### src/rtl/seq_divider.sv
// Iterative restoring divider, STEPS_PER_CYCLE quotient bits per clock, RISC-V div/rem semantics.
// Optional build macro DIV_SIGNED_EN enables signed_mode (two's-complement operands and overflow flag).
module seq_divider #(
    parameter int WIDTH           = 16,
    parameter int STEPS_PER_CYCLE = 1
) (
    input  logic             clk,
    input  logic             reset,
    input  logic             start,
    input  logic             signed_mode,
    input  logic [WIDTH-1:0] dividend,
    input  logic [WIDTH-1:0] divisor,
    output logic             busy,
    output logic             done,
    output logic [WIDTH-1:0] quotient,
    output logic [WIDTH-1:0] remainder,
    output logic             div_by_zero,
    output logic             overflow
);

    localparam int K     = WIDTH / STEPS_PER_CYCLE;
    localparam int CNT_W = $clog2(K + 1);

    typedef enum logic [1:0] {S_IDLE, S_CALC, S_FIX} state_t;

    state_t             r_state;
    logic               r_busy;
    logic               r_done;
    logic               r_dbz;
    logic               r_ovf;
    logic [WIDTH-1:0]   r_quot;
    logic [WIDTH-1:0]   r_rem;

    logic [WIDTH-1:0]   r_q;
    logic [WIDTH-1:0]   r_dvs;
    logic [WIDTH-1:0]   r_a_raw;
    logic [WIDTH:0]     r_prem;
    logic [CNT_W-1:0]   r_cnt;
    logic               r_sp_dbz;
    logic               r_sp_ovf;

    logic [WIDTH-1:0]   w_a_mag;
    logic [WIDTH-1:0]   w_b_mag;
    logic               w_ovf_case;
    logic [WIDTH-1:0]   w_fix_q;
    logic [WIDTH-1:0]   w_fix_r;
    logic [WIDTH:0]     w_prem_nx;
    logic [WIDTH:0]     w_diff;
    logic [WIDTH-1:0]   w_q_nx;

`ifdef DIV_SIGNED_EN
    logic               r_neg_q;
    logic               r_neg_r;
    logic               w_a_neg;
    logic               w_b_neg;

    function automatic logic [WIDTH-1:0] f_neg_if(input logic n, input logic [WIDTH-1:0] v);
        return n ? -v : v;
    endfunction

    // Magnitudes use WIDTH-bit negation, so MIN stays correct when read as unsigned.
    assign w_a_neg    = signed_mode & dividend[WIDTH-1];
    assign w_b_neg    = signed_mode & divisor[WIDTH-1];
    assign w_a_mag    = f_neg_if(w_a_neg, dividend);
    assign w_b_mag    = f_neg_if(w_b_neg, divisor);
    assign w_ovf_case = signed_mode && (dividend == {1'b1, {(WIDTH-1){1'b0}}})
                        && (divisor == {WIDTH{1'b1}});
    assign w_fix_q    = f_neg_if(r_neg_q, r_q);
    assign w_fix_r    = f_neg_if(r_neg_r, r_prem[WIDTH-1:0]);
`else
    logic               w_unused_sm;

    assign w_unused_sm = signed_mode;
    assign w_a_mag     = dividend;
    assign w_b_mag     = divisor;
    assign w_ovf_case  = 1'b0;
    assign w_fix_q     = r_q;
    assign w_fix_r     = r_prem[WIDTH-1:0];
`endif

    // One CALC edge: STEPS_PER_CYCLE shift / trial-subtract / restore iterations.
    always_comb begin
        w_prem_nx = r_prem;
        w_q_nx    = r_q;
        w_diff    = '0;
        for (int s = 0; s < STEPS_PER_CYCLE; s++) begin
            w_prem_nx = {w_prem_nx[WIDTH-1:0], w_q_nx[WIDTH-1]};
            w_q_nx    = {w_q_nx[WIDTH-2:0], 1'b0};
            w_diff    = w_prem_nx - {1'b0, r_dvs};
            if (!w_diff[WIDTH]) begin
                w_prem_nx = w_diff;
                w_q_nx[0] = 1'b1;
            end
        end
    end

    always_ff @(posedge clk) begin
        if (reset) begin
            r_state <= S_IDLE;
            r_busy  <= 1'b0;
            r_done  <= 1'b0;
            r_quot  <= '0;
            r_rem   <= '0;
            r_dbz   <= 1'b0;
            r_ovf   <= 1'b0;
        end else begin
            r_done <= 1'b0;
            case (r_state)
                S_IDLE: begin
                    if (start) begin
                        r_busy   <= 1'b1;
                        r_dbz    <= 1'b0;
                        r_ovf    <= 1'b0;
                        r_q      <= w_a_mag;
                        r_dvs    <= w_b_mag;
                        r_a_raw  <= dividend;
                        r_prem   <= '0;
                        r_cnt    <= CNT_W'(K);
                        r_sp_dbz <= (divisor == '0);
                        r_sp_ovf <= w_ovf_case;
`ifdef DIV_SIGNED_EN
                        r_neg_q  <= w_a_neg ^ w_b_neg;
                        r_neg_r  <= w_a_neg;
`endif
                        if ((divisor == '0) || w_ovf_case) r_state <= S_FIX;
                        else                               r_state <= S_CALC;
                    end
                end
                S_CALC: begin
                    r_prem <= w_prem_nx;
                    r_q    <= w_q_nx;
                    r_cnt  <= r_cnt - CNT_W'(1);
                    if (r_cnt == CNT_W'(1)) r_state <= S_FIX;
                end
                S_FIX: begin
                    r_done  <= 1'b1;
                    r_busy  <= 1'b0;
                    r_state <= S_IDLE;
                    if (r_sp_dbz) begin
                        r_quot <= {WIDTH{1'b1}};
                        r_rem  <= r_a_raw;
                        r_dbz  <= 1'b1;
                    end else if (r_sp_ovf) begin
                        r_quot <= r_a_raw;
                        r_rem  <= '0;
                        r_ovf  <= 1'b1;
                    end else begin
                        r_quot <= w_fix_q;
                        r_rem  <= w_fix_r;
                    end
                end
                default: r_state <= S_IDLE;
            endcase
        end
    end

    assign busy        = r_busy;
    assign done        = r_done;
    assign quotient    = r_quot;
    assign remainder   = r_rem;
    assign div_by_zero = r_dbz;
    assign overflow    = r_ovf;

endmodule
### config.mk
export PLATFORM = asap7
export DESIGN_NAME = seq_divider
export DESIGN_NICKNAME = d
export VERILOG_FILES = /design/src/rtl/seq_divider.sv
export SDC_FILE = /design/constraint.sdc
export NUM_CORES = 1
export LEC_CHECK = 0
export ABC_CLOCK_PERIOD_IN_PS = 780
export BUFFER_PORTS_ARGS = -buffer_cell BUFx2_ASAP7_75t_R
export CORE_UTILIZATION = 40
export CORNER = TC
export CTS_CLUSTER_SIZE = 20
export DETAILED_ROUTE_END_ITERATION = 12
export GPL_TIMING_DRIVEN = 0
export MAX_ROUTING_LAYER = M5
export PLACE_DENSITY = 0.59
export SETUP_SLACK_MARGIN = 10.0
export SKIP_CTS_REPAIR_TIMING = 1
export SYNTH_ARGS = -nofsm -noshare
export SYNTH_HDL_FRONTEND = slang
export SYNTH_SLANG_ARGS = --single-unit
### constraint.sdc
# times in ps, capacitances in fF
create_clock -name clk -period 780 [get_ports clk]
set_input_delay 39 -clock clk [delete_from_list [all_inputs] [get_ports clk]]
set_output_delay 39 -clock clk [all_outputs]
set_load 5 [all_outputs]
**Word-level counts from Yosys, hierarchy flattened**

Index checks and enable logic that the tools add are counted.

- Logic and storage cells: 55
- Bits in registers: 108
- Output and inout bits: 36
- Bits of input ports: 36

- Eq/ne operators: 7
- Bitwise gates (word level): 2
- Reductions and logical operators: 10
- Mux-type cells: 21
- $add $sub $neg: 2

Operators with widths:

| kind | number |
|---|---|
| two-way mux 16 bit | 5 |
| case mux 16 bit (2 select lines) | 2 |
| subtractor 17 x 16 -> 17 bit | 1 |
| zero test 16 bit | 1 |
| case mux 5 bit (2 select lines) | 1 |
| AND reduction 3 bit | 3 |
| inequality test 2 bit (second input constant) | 4 |
| two-way mux 1 bit | 6 |
| two-way mux 2 bit | 3 |
| == test 5 x 1 -> 1 bit (second input constant) | 1 |
| two-way mux 5 bit | 1 |
| subtractor 5 x 1 -> 5 bit (second input constant) | 1 |
| case mux 1 bit (2 select lines) | 2 |
| case mux 2 bit (2 select lines) | 1 |
| AND reduction 2 bit | 2 |
| AND reduction 4 bit | 1 |
| nonzero test 2 bit | 2 |
| == test 2 x 1 -> 1 bit (second input constant) | 1 |
| == test 2 bit (second input constant) | 1 |
| zero test 2 bit | 1 |
| inverter 1 bit | 2 |

**Depth between registers and ports, before layout**

Gate-level depths: netlist (run 1).

- Depth after elaboration: 4
- Depth in mapped cells: 11
- Gate-level depth less buffers: 11

**Least setup slack after synthesis (run 1)**

No wires, ideal clock.

- Path type: register -> register
- Start point: register r_q[15]
- End point: register r_prem[2]
- Setup time: 20.5 ps
- Path slack: 399.1 ps
- Required time: 759.5 ps
- Data arrival time: 360.4 ps
- Cell stages (with the launch flop): 11
- Path through: DFFHQNx1 AND2x2 FAx1 MAJx2 MAJx2 AO21x1 AO221x1 XNOR2x2 BUFx6f NAND3x1 AO32x1

- Cells in the longest elaborated chain, start to end: 3

Ends and longest elaborated chain:

| item | line | source |
|---|---|---|
| start: declaration | 34 | `logic [WIDTH-1:0] r_q;` |
| start signal: assignment | 114 | `r_q <= w_a_mag;` |
| start signal: assignment | 131 | `r_q <= w_q_nx;` |
| subtractor 17 x 16 -> 17 bit | 89 | `w_diff = w_prem_nx - {1'b0, r_dvs};` |
| two-way mux 16 bit | 90 | `if (!w_diff[WIDTH]) begin` |
| case mux 16 bit (2 select lines) | 108 | `case (r_state)` |
| end signal: assignment | 130 | `r_prem <= w_prem_nx;` |
| end: declaration | 37 | `logic [WIDTH:0] r_prem;` |

Every way passes these cells.
A chain may end at the register's enable or synchronous reset.

**Worst setup path in the final report (run 1)**

- Start point: register r_q[15]
- End point: register r_prem[5]

The elaborated chain is that of the path after synthesis.

==> impl_results.html, run 1 <==
<table>
<tr><th>Metric</th><th>Value</th></tr>
<tr><th colspan="2">Run status</th></tr>
<tr><td>Run status</td><td>finished, final reports clean</td></tr>
<tr><th colspan="2">Setup path</th></tr>
<tr><td>Element type at the critical path start</td><td>register</td></tr>
<tr><td>Classification of the worst setup path</td><td>reg -&gt; reg</td></tr>
<tr><td>Worst-case reg-to-reg path depth</td><td>10</td></tr>
<tr><td>Data arrival at the endpoint of the critical path</td><td>475 ps</td></tr>
<tr><td>Critical Path End Type</td><td>register</td></tr>
<tr><td>Worst Path Required</td><td>834 ps</td></tr>
<tr><td>Largest fanout of any net on the critical path</td><td>10</td></tr>
<tr><td>RR Startpoint</td><td>r_q[15]$_DFFE_PP_</td></tr>
<tr><td>Source of the critical timing path</td><td>r_q[15]$_DFFE_PP_</td></tr>
<tr><th colspan="2">Die</th></tr>
<tr><td>Number of placement rows</td><td>51</td></tr>
<tr><td>Initial core utilization</td><td>0.403</td></tr>
<tr><td>DIE AREA</td><td>251 um^2</td></tr>
<tr><td>Horiz. Die Dim</td><td>15.9 um</td></tr>
<tr><td>Die H</td><td>15.9 um</td></tr>
<tr><td>Boundary pin count</td><td>72</td></tr>
<tr><td>Floorplan core area</td><td>190 um^2</td></tr>
<tr><th colspan="2">CTS</th></tr>
<tr><td>Clock slew seen by the registers of the worst setup and hold paths</td><td>34 ps</td></tr>
<tr><td>Count of H-tree levels built during CTS</td><td>3</td></tr>
<tr><td>Number of buffers on the longest clock path</td><td>2</td></tr>
<tr><td>Root buffer cell</td><td>BUFx4</td></tr>
<tr><td>Clock sink count</td><td>107</td></tr>
<tr><td>Latest clock arrival within the worst-skew pair</td><td>69 ps</td></tr>
<tr><td>Num CTS Buffers</td><td>9</td></tr>
<tr><td>Clock tree from TritonCTS</td><td>done</td></tr>
<tr><th colspan="2">Logic synthesis</th></tr>
<tr><td>FFs w/ async S/R, synth</td><td>0</td></tr>
<tr><td>Average instance area after synthesis</td><td>0.132 um^2</td></tr>
<tr><td>Yosys reg bits</td><td>107</td></tr>
<tr><td>Count of yosys warnings during synthesis</td><td>1</td></tr>
<tr><td>Top cells by area, synth</td><td>DFFHQNx1 (41%), AO21x1 (11%), AND2x2 (5.2%)</td></tr>
<tr><td>Post-synth design cell area</td><td>76.8 um^2</td></tr>
<tr><td>Portion of the post-synthesis area used by sequential elements</td><td>0.406</td></tr>
<tr><td>Post-synth top area cell</td><td>DFFHQNx1</td></tr>
<tr><td>Library cell with the highest instance count after synthesis</td><td>DFFHQNx1</td></tr>
<tr><td>Synth unique cells</td><td>34</td></tr>
<tr><td>Most common flop cell mapped by yosys</td><td>DFFHQNx1</td></tr>
<tr><td>Number of nets produced by synthesis</td><td>619</td></tr>
<tr><td>Syn Inst Count</td><td>582</td></tr>
<tr><td>Share of the synthesized area in the top cell type</td><td>0.406</td></tr>
<tr><td>Top cells by instance count after synthesis</td><td>DFFHQNx1 (107), AO21x1 (93), INVx1 (68)</td></tr>
<tr><th colspan="2">Worst hold path</th></tr>
<tr><td>Worst hold path cell count</td><td>3</td></tr>
<tr><td>Class of the tightest hold or removal check</td><td>in -&gt; reg</td></tr>
<tr><td>Origin of the worst min-delay path</td><td>divisor[3]</td></tr>
<tr><th colspan="2">Global routing</th></tr>
<tr><td>Overall global routing resource usage</td><td>0.102</td></tr>
<tr><td>First-pass GRT wire length</td><td>2480 um</td></tr>
<tr><td>Leftover overflow at the end of global routing</td><td>0</td></tr>
<tr><td>Vias in the first global route</td><td>4958</td></tr>
<tr><td>Maximum number of pins on one net before global-route repair</td><td>19</td></tr>
<tr><th colspan="2">Place</th></tr>
<tr><td>Instance area after placement</td><td>84.8 um^2</td></tr>
<tr><td>Count of input and output buffers</td><td>69</td></tr>
<tr><td>Final HPWL DP</td><td>1270 um</td></tr>
<tr><td>Routability congestion estimate</td><td>0.607</td></tr>
<tr><td>Post-Place Setup Slack</td><td>364 ps</td></tr>
<tr><th colspan="2">STA</th></tr>
<tr><td>Final-report setup violation count</td><td>0</td></tr>
<tr><td>Post-route clock period utilization</td><td>0.539</td></tr>
<tr><td>Slew at the pin closest to its max-slew limit</td><td>94.3 ps</td></tr>
<tr><td>Pins Over Slew Limit</td><td>0</td></tr>
<tr><td>Final period demand of the worst path</td><td>421 ps</td></tr>
<tr><td>Aggregate negative setup slack</td><td>0 ps</td></tr>
<tr><td>Hold Violations, Final</td><td>0</td></tr>
<tr><td>RSZ-0062 raised after global routing</td><td>no</td></tr>
<tr><td>Maximum clock frequency</td><td>2380 MHz</td></tr>
<tr><td>Max-Slew Margin vs Limit</td><td>0.705</td></tr>
<tr><td>Setup ws final</td><td>359 ps</td></tr>
<tr><td>Setup Skew</td><td>5.99 ps</td></tr>
<tr><th colspan="2">Finish</th></tr>
<tr><td>Layout net count</td><td>727</td></tr>
<tr><td>Number of inserted diodes</td><td>0</td></tr>
<tr><td>Post-route cell area</td><td>89.3 um^2</td></tr>
<tr><td>Post-route core utilization</td><td>0.469</td></tr>
<tr><td>Share of layout cells above drive strength 1</td><td>0.374</td></tr>
<tr><td>Synth-to-layout area growth</td><td>16.3%</td></tr>
<tr><th colspan="2">Detailed routing</th></tr>
<tr><td>Remaining antenna violation count after routing</td><td>0</td></tr>
<tr><td>DRC marker count from the first detailed-route iteration</td><td>124</td></tr>
<tr><td>M2 Routed Length</td><td>682 um</td></tr>
<tr><td>Routed length on M3</td><td>773 um</td></tr>
<tr><td>Drt wl/cell</td><td>2.02 um</td></tr>
<tr><td>Total DRC errors in the routed layout</td><td>0</td></tr>
<tr><td>M4 routed wirelength</td><td>112 um</td></tr>
<tr><td>Mean number of vias per cell</td><td>6.72</td></tr>
<tr><td>Routed Wire Length</td><td>1610 um</td></tr>
<tr><td>TritonRoute pass-1 iters</td><td>6</td></tr>
<tr><td>Vias after detailed routing</td><td>5356</td></tr>
<tr><th colspan="2">Power and ir drop</th></tr>
<tr><td>Internal power</td><td>372 uW</td></tr>
<tr><td>Switching share of total power</td><td>0.332</td></tr>
<tr><td>Comb power frac</td><td>0.359</td></tr>
<tr><td>Relative contribution of the clock network to total power</td><td>0.196</td></tr>
<tr><td>NetSw</td><td>185 uW</td></tr>
<tr><td>Power share of the sequential group</td><td>0.445</td></tr>
<tr><td>Reported leakage power</td><td>0.0805 uW</td></tr>
<tr><td>Total Power</td><td>558 uW</td></tr>
<tr><td>Power Dens Cells</td><td>6240 nW/um^2</td></tr>
<tr><td>Maximum vdd ir drop</td><td>1.56 mV</td></tr>
<tr><th colspan="2">Flow run</th></tr>
<tr><td>Max-cap violation count</td><td>0</td></tr>
</table>
layer usage:
metal | up-vias | GRT usage | share of wire
M1 | 2203 | - | -
M2 | 2869 | 0.187 | 0.42
M3 | 243 | 0.155 | 0.48
M4 | 41 | 0.0181 | 0.070
M5 | 0 | 0.0210 | 0.026
M6 | 0 | - | 0
M7 | - | - | 0
power by group through the flow:
stage	Combinational (uW)	Clock [uW]	Sequential, uW
3_5_place_dp	197	0	256
4_1_cts	198	111	248
6_report	200	109	248
5_1_grt	210	115	251
3_3_place_gp	196	0	255
2_1_floorplan	176	0	251
flip-flops by register name, summed over array words and instances (netlist names):
signal	flops
r_prem	16
remainder	16
div_by_zero	1
r_state	2
busy	1
r_q	16
r_dvs	16
r_cnt	5
r_a_raw	16
done	1
r_sp_dbz	1
quotient	16
per-stage QoR:
step	std cells	hold slack, ps
global placement	753	51.4
finish	797	3.51
floorplan	582	34.9
global route	797	0.192
CTS	769	-17.4
detailed placement	753	51.8
layout make-up:
class                           count  area (um^2)
Inverter                           72         3.21
Clock buffer                       12         1.87
Tap cell                          102         2.97
Timing Repair Buffer               97         7.07
Multi-Input combinational cell    371         39.9
Fill cell                         955          101
Sequential cell                   107         31.2
Tie cell                            1       0.0437
Buffer                             31         2.42
Clock inverter                      4        0.627
path summary, 6_finish.rpt:
check                                                end  slack, ps
worst max-delay path             r_prem[5]$_SDFFCE_PN0P_        359
worst min-delay path                  r_dvs[3]$_DFFE_PP_          4
worst max register to register   r_prem[5]$_SDFFCE_PN0P_        359
worst min register to register  quotient[2]$_SDFFE_PP0P_         50
kinds of logic after synthesis:
kind of cell | share of synthesized area
compound gates | 0.284
xor+xnor | 0.0606
fa+ha+maj | 0.0129
buf+inv | 0.0733
flops | 0.406
other cells | 0.000570
simple gates | 0.163
cells in the final DEF, fill, tap and decap left out, types with 2 or more instances in the layout:
cell,count
AND2x2,46
AND3x1,7
AND4x1,3
AND5x1,2
AO21x1,93
AO221x1,3
AO222x2,2
AO22x1,7
AO32x1,17
AOI211x1,3
AOI21x1,14
BUFx2,126
BUFx24,2
BUFx4,9
BUFx6f,2
DFFHQNx1,107
INVx1,68
INVx2,4
INVx6,2
MAJx2,6
NAND2x1,24
NAND3x1,9
NOR2x1,31
OA211x2,21
OA21x2,5
OAI21x1,19
OAI22x1,17
OR2x2,3
OR3x1,4
OR4x1,2
OR5x1,2
XNOR2x2,23
XOR2x2,6
critical path, cell delays in order, from the launching register on:
cell and delay, ps:
DFFHQNx1 80, AND2x2 36, FAx1 33, MAJx2 34, MAJx2 28, AO21x1 30
AO221x1 33, XNOR2x2 50, BUFx6f 33, NAND3x1 18, AO32x1 26
Note: power is estimated with default switching activity, not from simulation.
==> run 2, diff against run 1 <==
--- a/config.mk
+++ b/config.mk
@@ -5,7 +5,7 @@
 export SDC_FILE = /design/constraint.sdc
 export NUM_CORES = 1
 export LEC_CHECK = 0
-export ABC_CLOCK_PERIOD_IN_PS = 780
+export ABC_CLOCK_PERIOD_IN_PS = 350
 export BUFFER_PORTS_ARGS = -buffer_cell BUFx2_ASAP7_75t_R
 export CORE_UTILIZATION = 40
 export CORNER = TC
@@ -13,7 +13,7 @@
 export DETAILED_ROUTE_END_ITERATION = 12
 export GPL_TIMING_DRIVEN = 0
 export MAX_ROUTING_LAYER = M5
-export PLACE_DENSITY = 0.59
+export PLACE_DENSITY = 0.61
 export SETUP_SLACK_MARGIN = 10.0
 export SKIP_CTS_REPAIR_TIMING = 1
 export SYNTH_ARGS = -nofsm -noshare
==> constraint.sdc (replaced) <==
# times in ps, capacitances in fF
create_clock -name clk -period 350 [get_ports clk]
set_input_delay 17.5 -clock clk [delete_from_list [all_inputs] [get_ports clk]]
set_output_delay 17.5 -clock clk [all_outputs]
set_load 5 [all_outputs]
==> run 2 against run 1 <==
Against the previous run:
- critical path type unchanged
- setup slack got worse by 400 ps
- register-to-register slack worse by 400 ps
- via count up 7.3%
- the run now ends with negative setup slack unresolved
- power increased by 130%
==> impl_results.html, run 2 (synthesis gave the netlist of run 1 again) <==
<table>
<tr><th>Metric</th><th>Value</th></tr>
<tr><th colspan="2">CTS</th></tr>
<tr><td>Root buffer cell</td><td>BUFx4 (unchanged)</td></tr>
<tr><td>Clock tree from TritonCTS</td><td>done (unchanged)</td></tr>
<tr><td>Latest clock arrival within the worst-skew pair</td><td>70 ps (was 69 ps)</td></tr>
<tr><td>Clock sink count</td><td>107 (unchanged)</td></tr>
<tr><td>Number of buffers on the longest clock path</td><td>2 (unchanged)</td></tr>
<tr><td>Count of H-tree levels built during CTS</td><td>3 (unchanged)</td></tr>
<tr><td>Num CTS Buffers</td><td>9 (unchanged)</td></tr>
<tr><td>Clock slew seen by the registers of the worst setup and hold paths</td><td>33 ps (was 34 ps)</td></tr>
<tr><th colspan="2">Finish</th></tr>
<tr><td>Most frequent standard cell in the layout excluding fill and tap cells</td><td>BUFx2 (unchanged)</td></tr>
<tr><td>Share of layout cells above drive strength 1</td><td>0.431 (was 0.374)</td></tr>
<tr><td>Synth-to-layout area growth</td><td>23.4% (was 16.3%)</td></tr>
<tr><td>Number of inserted diodes</td><td>0 (unchanged)</td></tr>
<tr><td>Layout net count</td><td>791 (was 727)</td></tr>
<tr><td>Post-route core utilization</td><td>0.498 (was 0.469)</td></tr>
<tr><td>Commonest cells after routing, fill and taps aside</td><td>BUFx2 (178), DFFHQNx1 (105), AO21x1 (92), INVx1 (67), AND2x2 (44) (was BUFx2 (126), DFFHQNx1 (107), AO21x1 (93), INVx1 (68), AND2x2 (46))</td></tr>
<tr><td>Count of fill cells added during filler insertion</td><td>1004 (was 955)</td></tr>
<tr><th colspan="2">Setup path</th></tr>
<tr><td>Largest fanout of any net on the critical path</td><td>6 (was 10)</td></tr>
<tr><td>Library cell contributing the largest single delay on the critical path</td><td>DFFHQNx2 (was DFFHQNx1)</td></tr>
<tr><td>Critical Path End Type</td><td>register (unchanged)</td></tr>
<tr><td>Critical Path, Cell by Cell</td><td>AND2x4 &gt; FAx1 &gt; MAJx2 &gt; MAJx2 &gt; AO21x2 &gt; AO221x1 &gt; XNOR2x2 &gt; BUFx3 &gt; AO21x1 &gt; AO32x1 (was AND2x2 &gt; FAx1 &gt; MAJx2 &gt; MAJx2 &gt; AO21x1 &gt; AO221x1 &gt; XNOR2x2 &gt; BUFx6f &gt; NAND3x1 &gt; AO32x1)</td></tr>
<tr><td>Worst-case reg-to-reg path depth</td><td>10 (unchanged)</td></tr>
<tr><td>Worst path top cell family by delay</td><td>compound AO/OA/AOI/OAI gates (was adder cells)</td></tr>
<tr><td>Number of cells on the critical path</td><td>10 (unchanged)</td></tr>
<tr><td>Data arrival at the endpoint of the critical path</td><td>457 ps (was 475 ps)</td></tr>
<tr><td>Maximum single-stage delay on the critical path</td><td>79 ps (was 80 ps)</td></tr>
<tr><td>Cell occurring most often along the worst timing path</td><td>MAJx2 (unchanged)</td></tr>
<tr><td>Worst Path Required</td><td>417 ps (was 834 ps)</td></tr>
<tr><td>Buffer and inverter count on the worst path</td><td>1 (unchanged)</td></tr>
<tr><td>Element type at the critical path start</td><td>register (unchanged)</td></tr>
<tr><td>Classification of the worst setup path</td><td>reg -&gt; reg (unchanged)</td></tr>
<tr><th colspan="2">Detailed routing</th></tr>
<tr><td>Vias after detailed routing</td><td>5748 (was 5356)</td></tr>
<tr><td>Drt wl/cell</td><td>1.96 um (was 2.02 um)</td></tr>
<tr><td>Mean number of vias per cell</td><td>6.68 (was 6.72)</td></tr>
<tr><td>Routed Wire Length</td><td>1690 um (was 1610 um)</td></tr>
<tr><td>Remaining antenna violation count after routing</td><td>0 (unchanged)</td></tr>
<tr><td>TritonRoute pass-1 iters</td><td>3 (was 6)</td></tr>
<tr><td>Total DRC errors in the routed layout</td><td>0 (unchanged)</td></tr>
<tr><td>DRC marker count from the first detailed-route iteration</td><td>105 (was 124)</td></tr>
<tr><th colspan="2">STA</th></tr>
<tr><td>Maximum clock frequency</td><td>2570 MHz (was 2380 MHz)</td></tr>
<tr><td>Setup Skew</td><td>5.68 ps (was 5.99 ps)</td></tr>
<tr><td>Setup ws final</td><td>-39.6 ps (was 359 ps)</td></tr>
<tr><td>Max-Slew Margin vs Limit</td><td>0.703 (was 0.705)</td></tr>
<tr><td>Post-route clock period utilization</td><td>1.11 (was 0.539)</td></tr>
<tr><td>RSZ-0062 raised after global routing</td><td>yes (was no)</td></tr>
<tr><td>Final-report setup violation count</td><td>17 (was 0)</td></tr>
<tr><td>Hold Violations, Final</td><td>0 (unchanged)</td></tr>
<tr><td>Pins Over Slew Limit</td><td>0 (unchanged)</td></tr>
<tr><td>Final period demand of the worst path</td><td>390 ps (was 421 ps)</td></tr>
<tr><td>Slew at the pin closest to its max-slew limit</td><td>95.0 ps (was 94.3 ps)</td></tr>
<tr><th colspan="2">Run status</th></tr>
<tr><td>Failing checks</td><td>negative setup slack</td></tr>
<tr><td>Run status</td><td>finished with violations (was finished, final reports clean)</td></tr>
<tr><th colspan="2">Place</th></tr>
<tr><td>Final HPWL DP</td><td>1270 um (about the same)</td></tr>
<tr><td>Routability congestion estimate</td><td>0.612 (was 0.607)</td></tr>
<tr><td>Count of input and output buffers</td><td>69 (unchanged)</td></tr>
<tr><th colspan="2">Power and ir drop</th></tr>
<tr><td>Power Dens Cells</td><td>13700 nW/um^2 (was 6240 nW/um^2)</td></tr>
<tr><td>Reported leakage power</td><td>0.0867 uW (was 0.0805 uW)</td></tr>
<tr><td>Total Power</td><td>1300 uW (was 558 uW)</td></tr>
<tr><td>Maximum vdd ir drop</td><td>3.07 mV (was 1.56 mV)</td></tr>
<tr><th colspan="2">Global routing</th></tr>
<tr><td>Overall global routing resource usage</td><td>0.103 (was 0.102)</td></tr>
<tr><td>GRT busiest layer</td><td>M2 (unchanged)</td></tr>
<tr><td>Maximum number of pins on one net before global-route repair</td><td>19 (unchanged)</td></tr>
<tr><td>M4 usage in global routing</td><td>0.0178 (was 0.0181)</td></tr>
<tr><td>M3 track demand over resource</td><td>0.162 (was 0.155)</td></tr>
<tr><td>First-pass GRT wire length</td><td>2490 um (was 2480 um)</td></tr>
<tr><td>Leftover overflow at the end of global routing</td><td>0 (unchanged)</td></tr>
<tr><td>Vias in the first global route</td><td>5046 (was 4958)</td></tr>
<tr><td>M2 GRT Util</td><td>0.183 (was 0.187)</td></tr>
<tr><th colspan="2">Flow run</th></tr>
<tr><td>Max-cap violation count</td><td>0 (unchanged)</td></tr>
<tr><th colspan="2">Die</th></tr>
<tr><td>Floorplan core area</td><td>190 um^2 (unchanged)</td></tr>
<tr><td>Initial core utilization</td><td>0.403 (unchanged)</td></tr>
<tr><td>Horiz. Die Dim</td><td>15.9 um (unchanged)</td></tr>
<tr><td>Die H</td><td>15.9 um (unchanged)</td></tr>
<tr><td>Boundary pin count</td><td>72 (unchanged)</td></tr>
<tr><td>Number of placement rows</td><td>51 (unchanged)</td></tr>
<tr><td>DIE AREA</td><td>251 um^2 (unchanged)</td></tr>
<tr><th colspan="2">Worst hold path</th></tr>
<tr><td>Worst hold path cell count</td><td>4 (was 3)</td></tr>
<tr><td>Class of the tightest hold or removal check</td><td>in -&gt; reg (unchanged)</td></tr>
</table>
-- run 2: cell types whose count changed in the layout (fill, tap and decap cells not counted), moves of 2 or more --
cell,delta
BUFx2,+52
BUFx3,+9
BUFx4f,+3
AND2x2,-2
AND2x4,+2
DFFHQNx1,-2
DFFHQNx2,+2
-- run 2: power by group --
part	total, uW	internal [uW]	leakage [uW]	switching, uW
combinational	490	267	0.0594	223
sequential	554	481	0.0241	73.7
clock	252	120	0.00322	132
total	1300	868	0.0867	428
-- run 2: metal layers --
layer	up-vias	wire, um
M7	-	0
M6	0	0
M5	0	40
M4	44	115
M3	244	831
M2	3129	701
M1	2331	-
-- run 2: area by class of cell --
type / instances / area [um^2] / area share
flip-flops and latches: 107 / 31.2 / 0.330
multi-input cells: 372 / 40.2 / 0.424
plain buffers: 31 / 2.42 / 0.0255
clock buffers: 13 / 2.03 / 0.0214
tie cells: 1 / 0.0437 / 0.000462
well taps: 102 / 2.97 / 0.0314
repair buffers: 160 / 11.8 / 0.125
inverters: 72 / 3.24 / 0.0342
clock inverters: 3 / 0.758 / 0.00800
-- run 2: worst paths after layout --
path,endpoint,slack [ps],start
worst max-delay path,r_prem[11]$_SDFFCE_PN0P_,-40,r_q[15]$_DFFE_PP_
worst min register to register,quotient[10]$_SDFFE_PP0P_,50,quotient[10]$_SDFFE_PP0P_
worst max register to register,r_prem[11]$_SDFFCE_PN0P_,-40,r_q[15]$_DFFE_PP_
worst min-delay path,r_a_raw[4]$_DFFE_PP_,4,dividend[4]
-- run 2: worst min-delay path, delay by kind of cell --
| kind | cells | cell delay, ps |
|---|---|---|
| AOI/OAI and AO/OA | 1 | 20 |
| buffers and inverters | 3 | 54 |
-- run 2: metrics by stage --
stage | hold WS [ps] | TNS (ps) | setup slack (ps) | std cells | area [um^2]
3_3_place_gp | 39.6 | -979 | -60.9 | 753 | 84.8
5_1_grt | 0.842 | -740 | -47.8 | 861 | 94.7
4_1_cts | -39.2 | -1081 | -67.1 | 769 | 87.6
2_1_floorplan | 13.4 | -438 | -29.2 | 582 | 76.8
3_5_place_dp | 39.9 | -1019 | -63.7 | 753 | 84.8
6_report | 4.23 | -595 | -39.6 | 861 | 94.7
==> run 3, diff against run 2 <==
--- a/config.mk
+++ b/config.mk
@@ -5,6 +5,7 @@
 export SDC_FILE = /design/constraint.sdc
 export NUM_CORES = 1
 export LEC_CHECK = 0
+export ABC_AREA = 1
 export ABC_CLOCK_PERIOD_IN_PS = 350
 export BUFFER_PORTS_ARGS = -buffer_cell BUFx2_ASAP7_75t_R
 export CORE_UTILIZATION = 40
==> run 3 against run 2 <==
Against the previous run:
- the run now ends clean
- fmax rose by 14%
- sequential power up 29%
- via count increased by 10%
==> impl_results.html, run 3 <==
<table>
<tr><th>Metric</th><th>Value</th></tr>
<tr><th colspan="2">Finish</th></tr>
<tr><td>Count of fill cells added during filler insertion</td><td>1100 (was 1004)</td></tr>
<tr><td>Most frequent standard cell in the layout excluding fill and tap cells</td><td>BUFx2 (unchanged)</td></tr>
<tr><td>Post-route core utilization</td><td>0.495 (was 0.498)</td></tr>
<tr><td>Number of inserted diodes</td><td>0 (unchanged)</td></tr>
<tr><td>Layout net count</td><td>914 (was 791)</td></tr>
<tr><td>Commonest cells after routing, fill and taps aside</td><td>BUFx2 (182), DFFHQNx1 (107), NOR2x1 (101), INVx1 (93), AO21x1 (69) (was BUFx2 (178), DFFHQNx1 (105), AO21x1 (92), INVx1 (67), AND2x2 (44))</td></tr>
<tr><td>Share of layout cells above drive strength 1</td><td>0.372 (was 0.431)</td></tr>
<tr><td>Synth-to-layout area growth</td><td>20.7% (was 23.4%)</td></tr>
<tr><th colspan="2">Global routing</th></tr>
<tr><td>Leftover overflow at the end of global routing</td><td>0 (unchanged)</td></tr>
<tr><td>Maximum number of pins on one net before global-route repair</td><td>20 (was 19)</td></tr>
<tr><td>Vias in the first global route</td><td>5562 (was 5046)</td></tr>
<tr><td>Overall global routing resource usage</td><td>0.103 (about the same)</td></tr>
<tr><td>First-pass GRT wire length</td><td>2810 um (was 2490 um)</td></tr>
<tr><th colspan="2">Power and ir drop</th></tr>
<tr><td>Maximum vdd ir drop</td><td>4.65 mV (was 3.07 mV)</td></tr>
<tr><td>Reported leakage power</td><td>0.0881 uW (was 0.0867 uW)</td></tr>
<tr><td>Power Dens Cells</td><td>22100 nW/um^2 (was 13700 nW/um^2)</td></tr>
<tr><th colspan="2">Logic synthesis</th></tr>
<tr><td>Most common flop cell mapped by yosys</td><td>DFFHQNx1 (unchanged)</td></tr>
<tr><td>Yosys reg bits</td><td>107 (unchanged)</td></tr>
<tr><td>Number of nets produced by synthesis</td><td>738 (was 619)</td></tr>
<tr><td>Post-synth design cell area</td><td>85.3 um^2 (was 76.8 um^2)</td></tr>
<tr><td>Synth unique cells</td><td>37 (was 34)</td></tr>
<tr><td>Share of the synthesized area in the top cell type</td><td>0.366 (was 0.406)</td></tr>
<tr><td>FFs w/ async S/R, synth</td><td>0 (unchanged)</td></tr>
<tr><td>Top cells by area, synth</td><td>DFFHQNx1 (37%), NOR2x1 (11%), AO21x1 (7.1%) (was DFFHQNx1 (41%), AO21x1 (11%), AND2x2 (5.2%))</td></tr>
<tr><td>Count of yosys warnings during synthesis</td><td>1 (unchanged)</td></tr>
<tr><td>Top cells by instance count after synthesis</td><td>DFFHQNx1 (107), NOR2x1 (105), INVx1 (93) (was DFFHQNx1 (107), AO21x1 (93), INVx1 (68))</td></tr>
<tr><td>Library cell with the highest instance count after synthesis</td><td>DFFHQNx1 (unchanged)</td></tr>
<tr><td>Post-synth top area cell</td><td>DFFHQNx1 (unchanged)</td></tr>
<tr><td>Average instance area after synthesis</td><td>0.122 um^2 (was 0.132 um^2)</td></tr>
<tr><td>Portion of the post-synthesis area used by sequential elements</td><td>0.366 (was 0.406)</td></tr>
<tr><td>Syn Inst Count</td><td>701 (was 582)</td></tr>
<tr><th colspan="2">STA</th></tr>
<tr><td>RSZ-0062 raised after global routing</td><td>yes (unchanged)</td></tr>
<tr><td>Max-Slew Margin vs Limit</td><td>0.783 (was 0.703)</td></tr>
<tr><td>Maximum clock frequency</td><td>2930 MHz (was 2570 MHz)</td></tr>
<tr><td>Final period demand of the worst path</td><td>342 ps (was 390 ps)</td></tr>
<tr><td>Aggregate negative setup slack</td><td>0 ps (was -595 ps)</td></tr>
<tr><td>Final-report setup violation count</td><td>0 (was 17)</td></tr>
<tr><td>Pins Over Slew Limit</td><td>0 (unchanged)</td></tr>
<tr><td>Setup Skew</td><td>5.61 ps (was 5.68 ps)</td></tr>
<tr><td>Hold Violations, Final</td><td>0 (unchanged)</td></tr>
<tr><td>Slew at the pin closest to its max-slew limit</td><td>69.5 ps (was 95.0 ps)</td></tr>
<tr><td>Post-route clock period utilization</td><td>0.977 (was 1.11)</td></tr>
<tr><td>Setup ws final</td><td>8.13 ps (was -39.6 ps)</td></tr>
<tr><th colspan="2">Place</th></tr>
<tr><td>Count of input and output buffers</td><td>69 (unchanged)</td></tr>
<tr><td>Final HPWL DP</td><td>1440 um (was 1270 um)</td></tr>
<tr><td>Post-Place Setup Slack</td><td>-23.8 ps (was -63.7 ps)</td></tr>
<tr><td>Routability congestion estimate</td><td>0.613 (was 0.612)</td></tr>
<tr><th colspan="2">Worst hold path</th></tr>
<tr><td>Origin of the worst min-delay path</td><td>divisor[0] (was dividend[4])</td></tr>
<tr><td>Worst hold path cell count</td><td>4 (unchanged)</td></tr>
<tr><td>Class of the tightest hold or removal check</td><td>in -&gt; reg (unchanged)</td></tr>
<tr><td>Capture endpoint of the worst hold path</td><td>r_dvs[0]$_DFFE_PP_ (was r_a_raw[4]$_DFFE_PP_)</td></tr>
<tr><th colspan="2">Detailed routing</th></tr>
<tr><td>TritonRoute pass-1 iters</td><td>4 (was 3)</td></tr>
<tr><td>Total DRC errors in the routed layout</td><td>0 (unchanged)</td></tr>
<tr><td>Routed Wire Length</td><td>1870 um (was 1690 um)</td></tr>
<tr><td>Mean number of vias per cell</td><td>6.42 (was 6.68)</td></tr>
<tr><td>DRC marker count from the first detailed-route iteration</td><td>109 (was 105)</td></tr>
<tr><td>Remaining antenna violation count after routing</td><td>0 (unchanged)</td></tr>
<tr><td>Vias after detailed routing</td><td>6343 (was 5748)</td></tr>
<tr><td>Drt wl/cell</td><td>1.89 um (was 1.96 um)</td></tr>
<tr><th colspan="2">Setup path</th></tr>
<tr><td>R2R Setup Slk</td><td>8 ps (was -40 ps)</td></tr>
<tr><td>Data arrival at the endpoint of the critical path</td><td>398 ps (was 457 ps)</td></tr>
<tr><td>Maximum single-stage delay on the critical path</td><td>65 ps (was 79 ps)</td></tr>
<tr><td>Cell occurring most often along the worst timing path</td><td>OAI21x1 (was MAJx2)</td></tr>
<tr><td>Element type at the critical path start</td><td>register (unchanged)</td></tr>
<tr><td>Classification of the worst setup path</td><td>reg -&gt; reg (unchanged)</td></tr>
<tr><td>Worst Path Required</td><td>407 ps (was 417 ps)</td></tr>
<tr><td>Critical Path, Cell by Cell</td><td>INVx3 &gt; NOR2x2 &gt; FAx1 &gt; INVx1 &gt; AOI21x1 &gt; OAI21x1 &gt; OAI21x1 &gt; AOI21x1 &gt; XOR2x2 &gt; BUFx4f &gt; OAI21x1 &gt; OAI21x1 (was AND2x4 &gt; FAx1 &gt; MAJx2 &gt; MAJx2 &gt; AO21x2 &gt; AO221x1 &gt; XNOR2x2 &gt; BUFx3 &gt; AO21x1 &gt; AO32x1)</td></tr>
<tr><td>Largest fanout of any net on the critical path</td><td>5 (was 6)</td></tr>
<tr><td>Critical Path End Type</td><td>register (unchanged)</td></tr>
<tr><td>Worst-case reg-to-reg path depth</td><td>12 (was 10)</td></tr>
<tr><td>RR Startpoint</td><td>r_q[15]$_DFFE_PP_ (unchanged)</td></tr>
<tr><td>Library cell contributing the largest single delay on the critical path</td><td>DFFHQNx1 (was DFFHQNx2)</td></tr>
<tr><td>Worst flop-to-flop path endpoint</td><td>r_prem[3]$_SDFFCE_PN0P_ (was r_prem[11]$_SDFFCE_PN0P_)</td></tr>
<tr><th colspan="2">Die</th></tr>
<tr><td>Horiz. Die Dim</td><td>16.6 um (was 15.9 um)</td></tr>
<tr><td>DIE AREA</td><td>276 um^2 (was 251 um^2)</td></tr>
<tr><td>Floorplan core area</td><td>208 um^2 (was 190 um^2)</td></tr>
<tr><td>Die H</td><td>16.6 um (was 15.9 um)</td></tr>
<tr><td>Boundary pin count</td><td>72 (unchanged)</td></tr>
<tr><td>Number of placement rows</td><td>53 (was 51)</td></tr>
<tr><td>Initial core utilization</td><td>0.410 (was 0.403)</td></tr>
<tr><th colspan="2">CTS</th></tr>
<tr><td>Clock slew seen by the registers of the worst setup and hold paths</td><td>33 ps (about the same)</td></tr>
<tr><td>Count of H-tree levels built during CTS</td><td>3 (unchanged)</td></tr>
<tr><td>Latest clock arrival within the worst-skew pair</td><td>70 ps (about the same)</td></tr>
<tr><td>Clock tree from TritonCTS</td><td>done (unchanged)</td></tr>
<tr><td>Num CTS Buffers</td><td>9 (unchanged)</td></tr>
<tr><td>Number of buffers on the longest clock path</td><td>2 (unchanged)</td></tr>
<tr><td>Root buffer cell</td><td>BUFx4 (unchanged)</td></tr>
<tr><td>Clock sink count</td><td>107 (unchanged)</td></tr>
<tr><th colspan="2">Run status</th></tr>
<tr><td>Run status</td><td>finished, final reports clean (was finished with violations)</td></tr>
<tr><th colspan="2">Flow run</th></tr>
<tr><td>Max-cap violation count</td><td>0 (unchanged)</td></tr>
</table>
## run 3: cell count changes after synthesis, moves of 15 or more
cell / previous run / this run
OAI22x1: 17 / 2
OR3x1: 4 / 33
XOR2x2: 6 / 24
XNOR2x2: 23 / 3
AO32x1: 17 / 2
AO21x1: 93 / 69
OA211x2: 21 / 46
NAND2x1: 24 / 52
AND2x2: 46 / 8
NOR2x1: 31 / 105
INVx1: 68 / 93
OAI21x1: 19 / 48
## run 3: metal layers
metal | GRT usage | wire (um)
M3 | 0.155 | 886
M7 | - | 0
M2 | 0.193 | 831
M5 | 0.0234 | 52
M4 | 0.0134 | 95
M6 | - | 0
## run 3: kinds of logic after synthesis
group | Yosys count | synth area share
DFF | 107 | 0.366
xor gates and xnor gates | 29 | 0.0549
AOI/OAI and AO/OA | 195 | 0.245
buffers and inverters | 145 | 0.0956
adders and majority gates | 2 | 0.00393
and+or+nand+nor | 222 | 0.234
other | 1 | 0.000513
## run 3: worst max path at each step
stage	start	end	slack [ps]	depth (start not counted)
3_5_place_dp	r_q[15]$_DFFE_PP_	r_prem[10]$_SDFFCE_PN0P_	-24	12
4_1_cts	r_q[15]$_DFFE_PP_	r_prem[10]$_SDFFCE_PN0P_	-27	12
3_3_place_gp	r_q[15]$_DFFE_PP_	r_prem[10]$_SDFFCE_PN0P_	-23	12
6_report	r_q[15]$_DFFE_PP_	r_prem[3]$_SDFFCE_PN0P_	8	12
2_1_floorplan	r_q[15]$_DFFE_PP_	r_prem[14]$_SDFFCE_PN0P_	12	12
5_1_grt	r_q[15]$_DFFE_PP_	r_prem[6]$_SDFFCE_PN0P_	-5	12
## run 3: power breakdown
group          internal (uW)  total (uW)  switching, uW
combinational            600        1350            747
clock                   71.0         209            138
sequential               598         714            115
## run 3: critical path, delay by kind of cell, from the launching register on
family | cells | cell delay [ps]
buf+inv | 3 | 66
simple gates | 1 | 14
compound gates | 6 | 111
xor+xnor | 1 | 47
flops | 1 | 65
fa+ha+maj | 1 | 23
## run 3: through the flow
stage	std cells	hold slack, ps	power (uW)	area [um^2]
2_1_floorplan	701	25.7	1800	85.3
3_3_place_gp	876	43.7	1950	93.5
3_5_place_dp	876	44.0	1960	93.5
4_1_cts	892	-38.0	2150	95.4
5_1_grt	988	0.302	2350	103
6_report	988	3.45	2270	103
## run 3: final cells by class
| cell class | instances | area, um^2 | share of cell area |
|---|---|---|---|
| plain buffers | 34 | 3.02 | 0.0293 |
| clock inverters | 6 | 0.846 | 0.00822 |
| clock buffers | 10 | 1.12 | 0.0109 |
| flip-flops and latches | 107 | 31.2 | 0.303 |
| repair buffers | 165 | 12.3 | 0.120 |
| well taps | 106 | 3.09 | 0.0300 |
| multi-input cells | 448 | 46.1 | 0.448 |
| inverters | 111 | 5.13 | 0.0499 |
| tie cells | 1 | 0.0437 | 0.000425 |
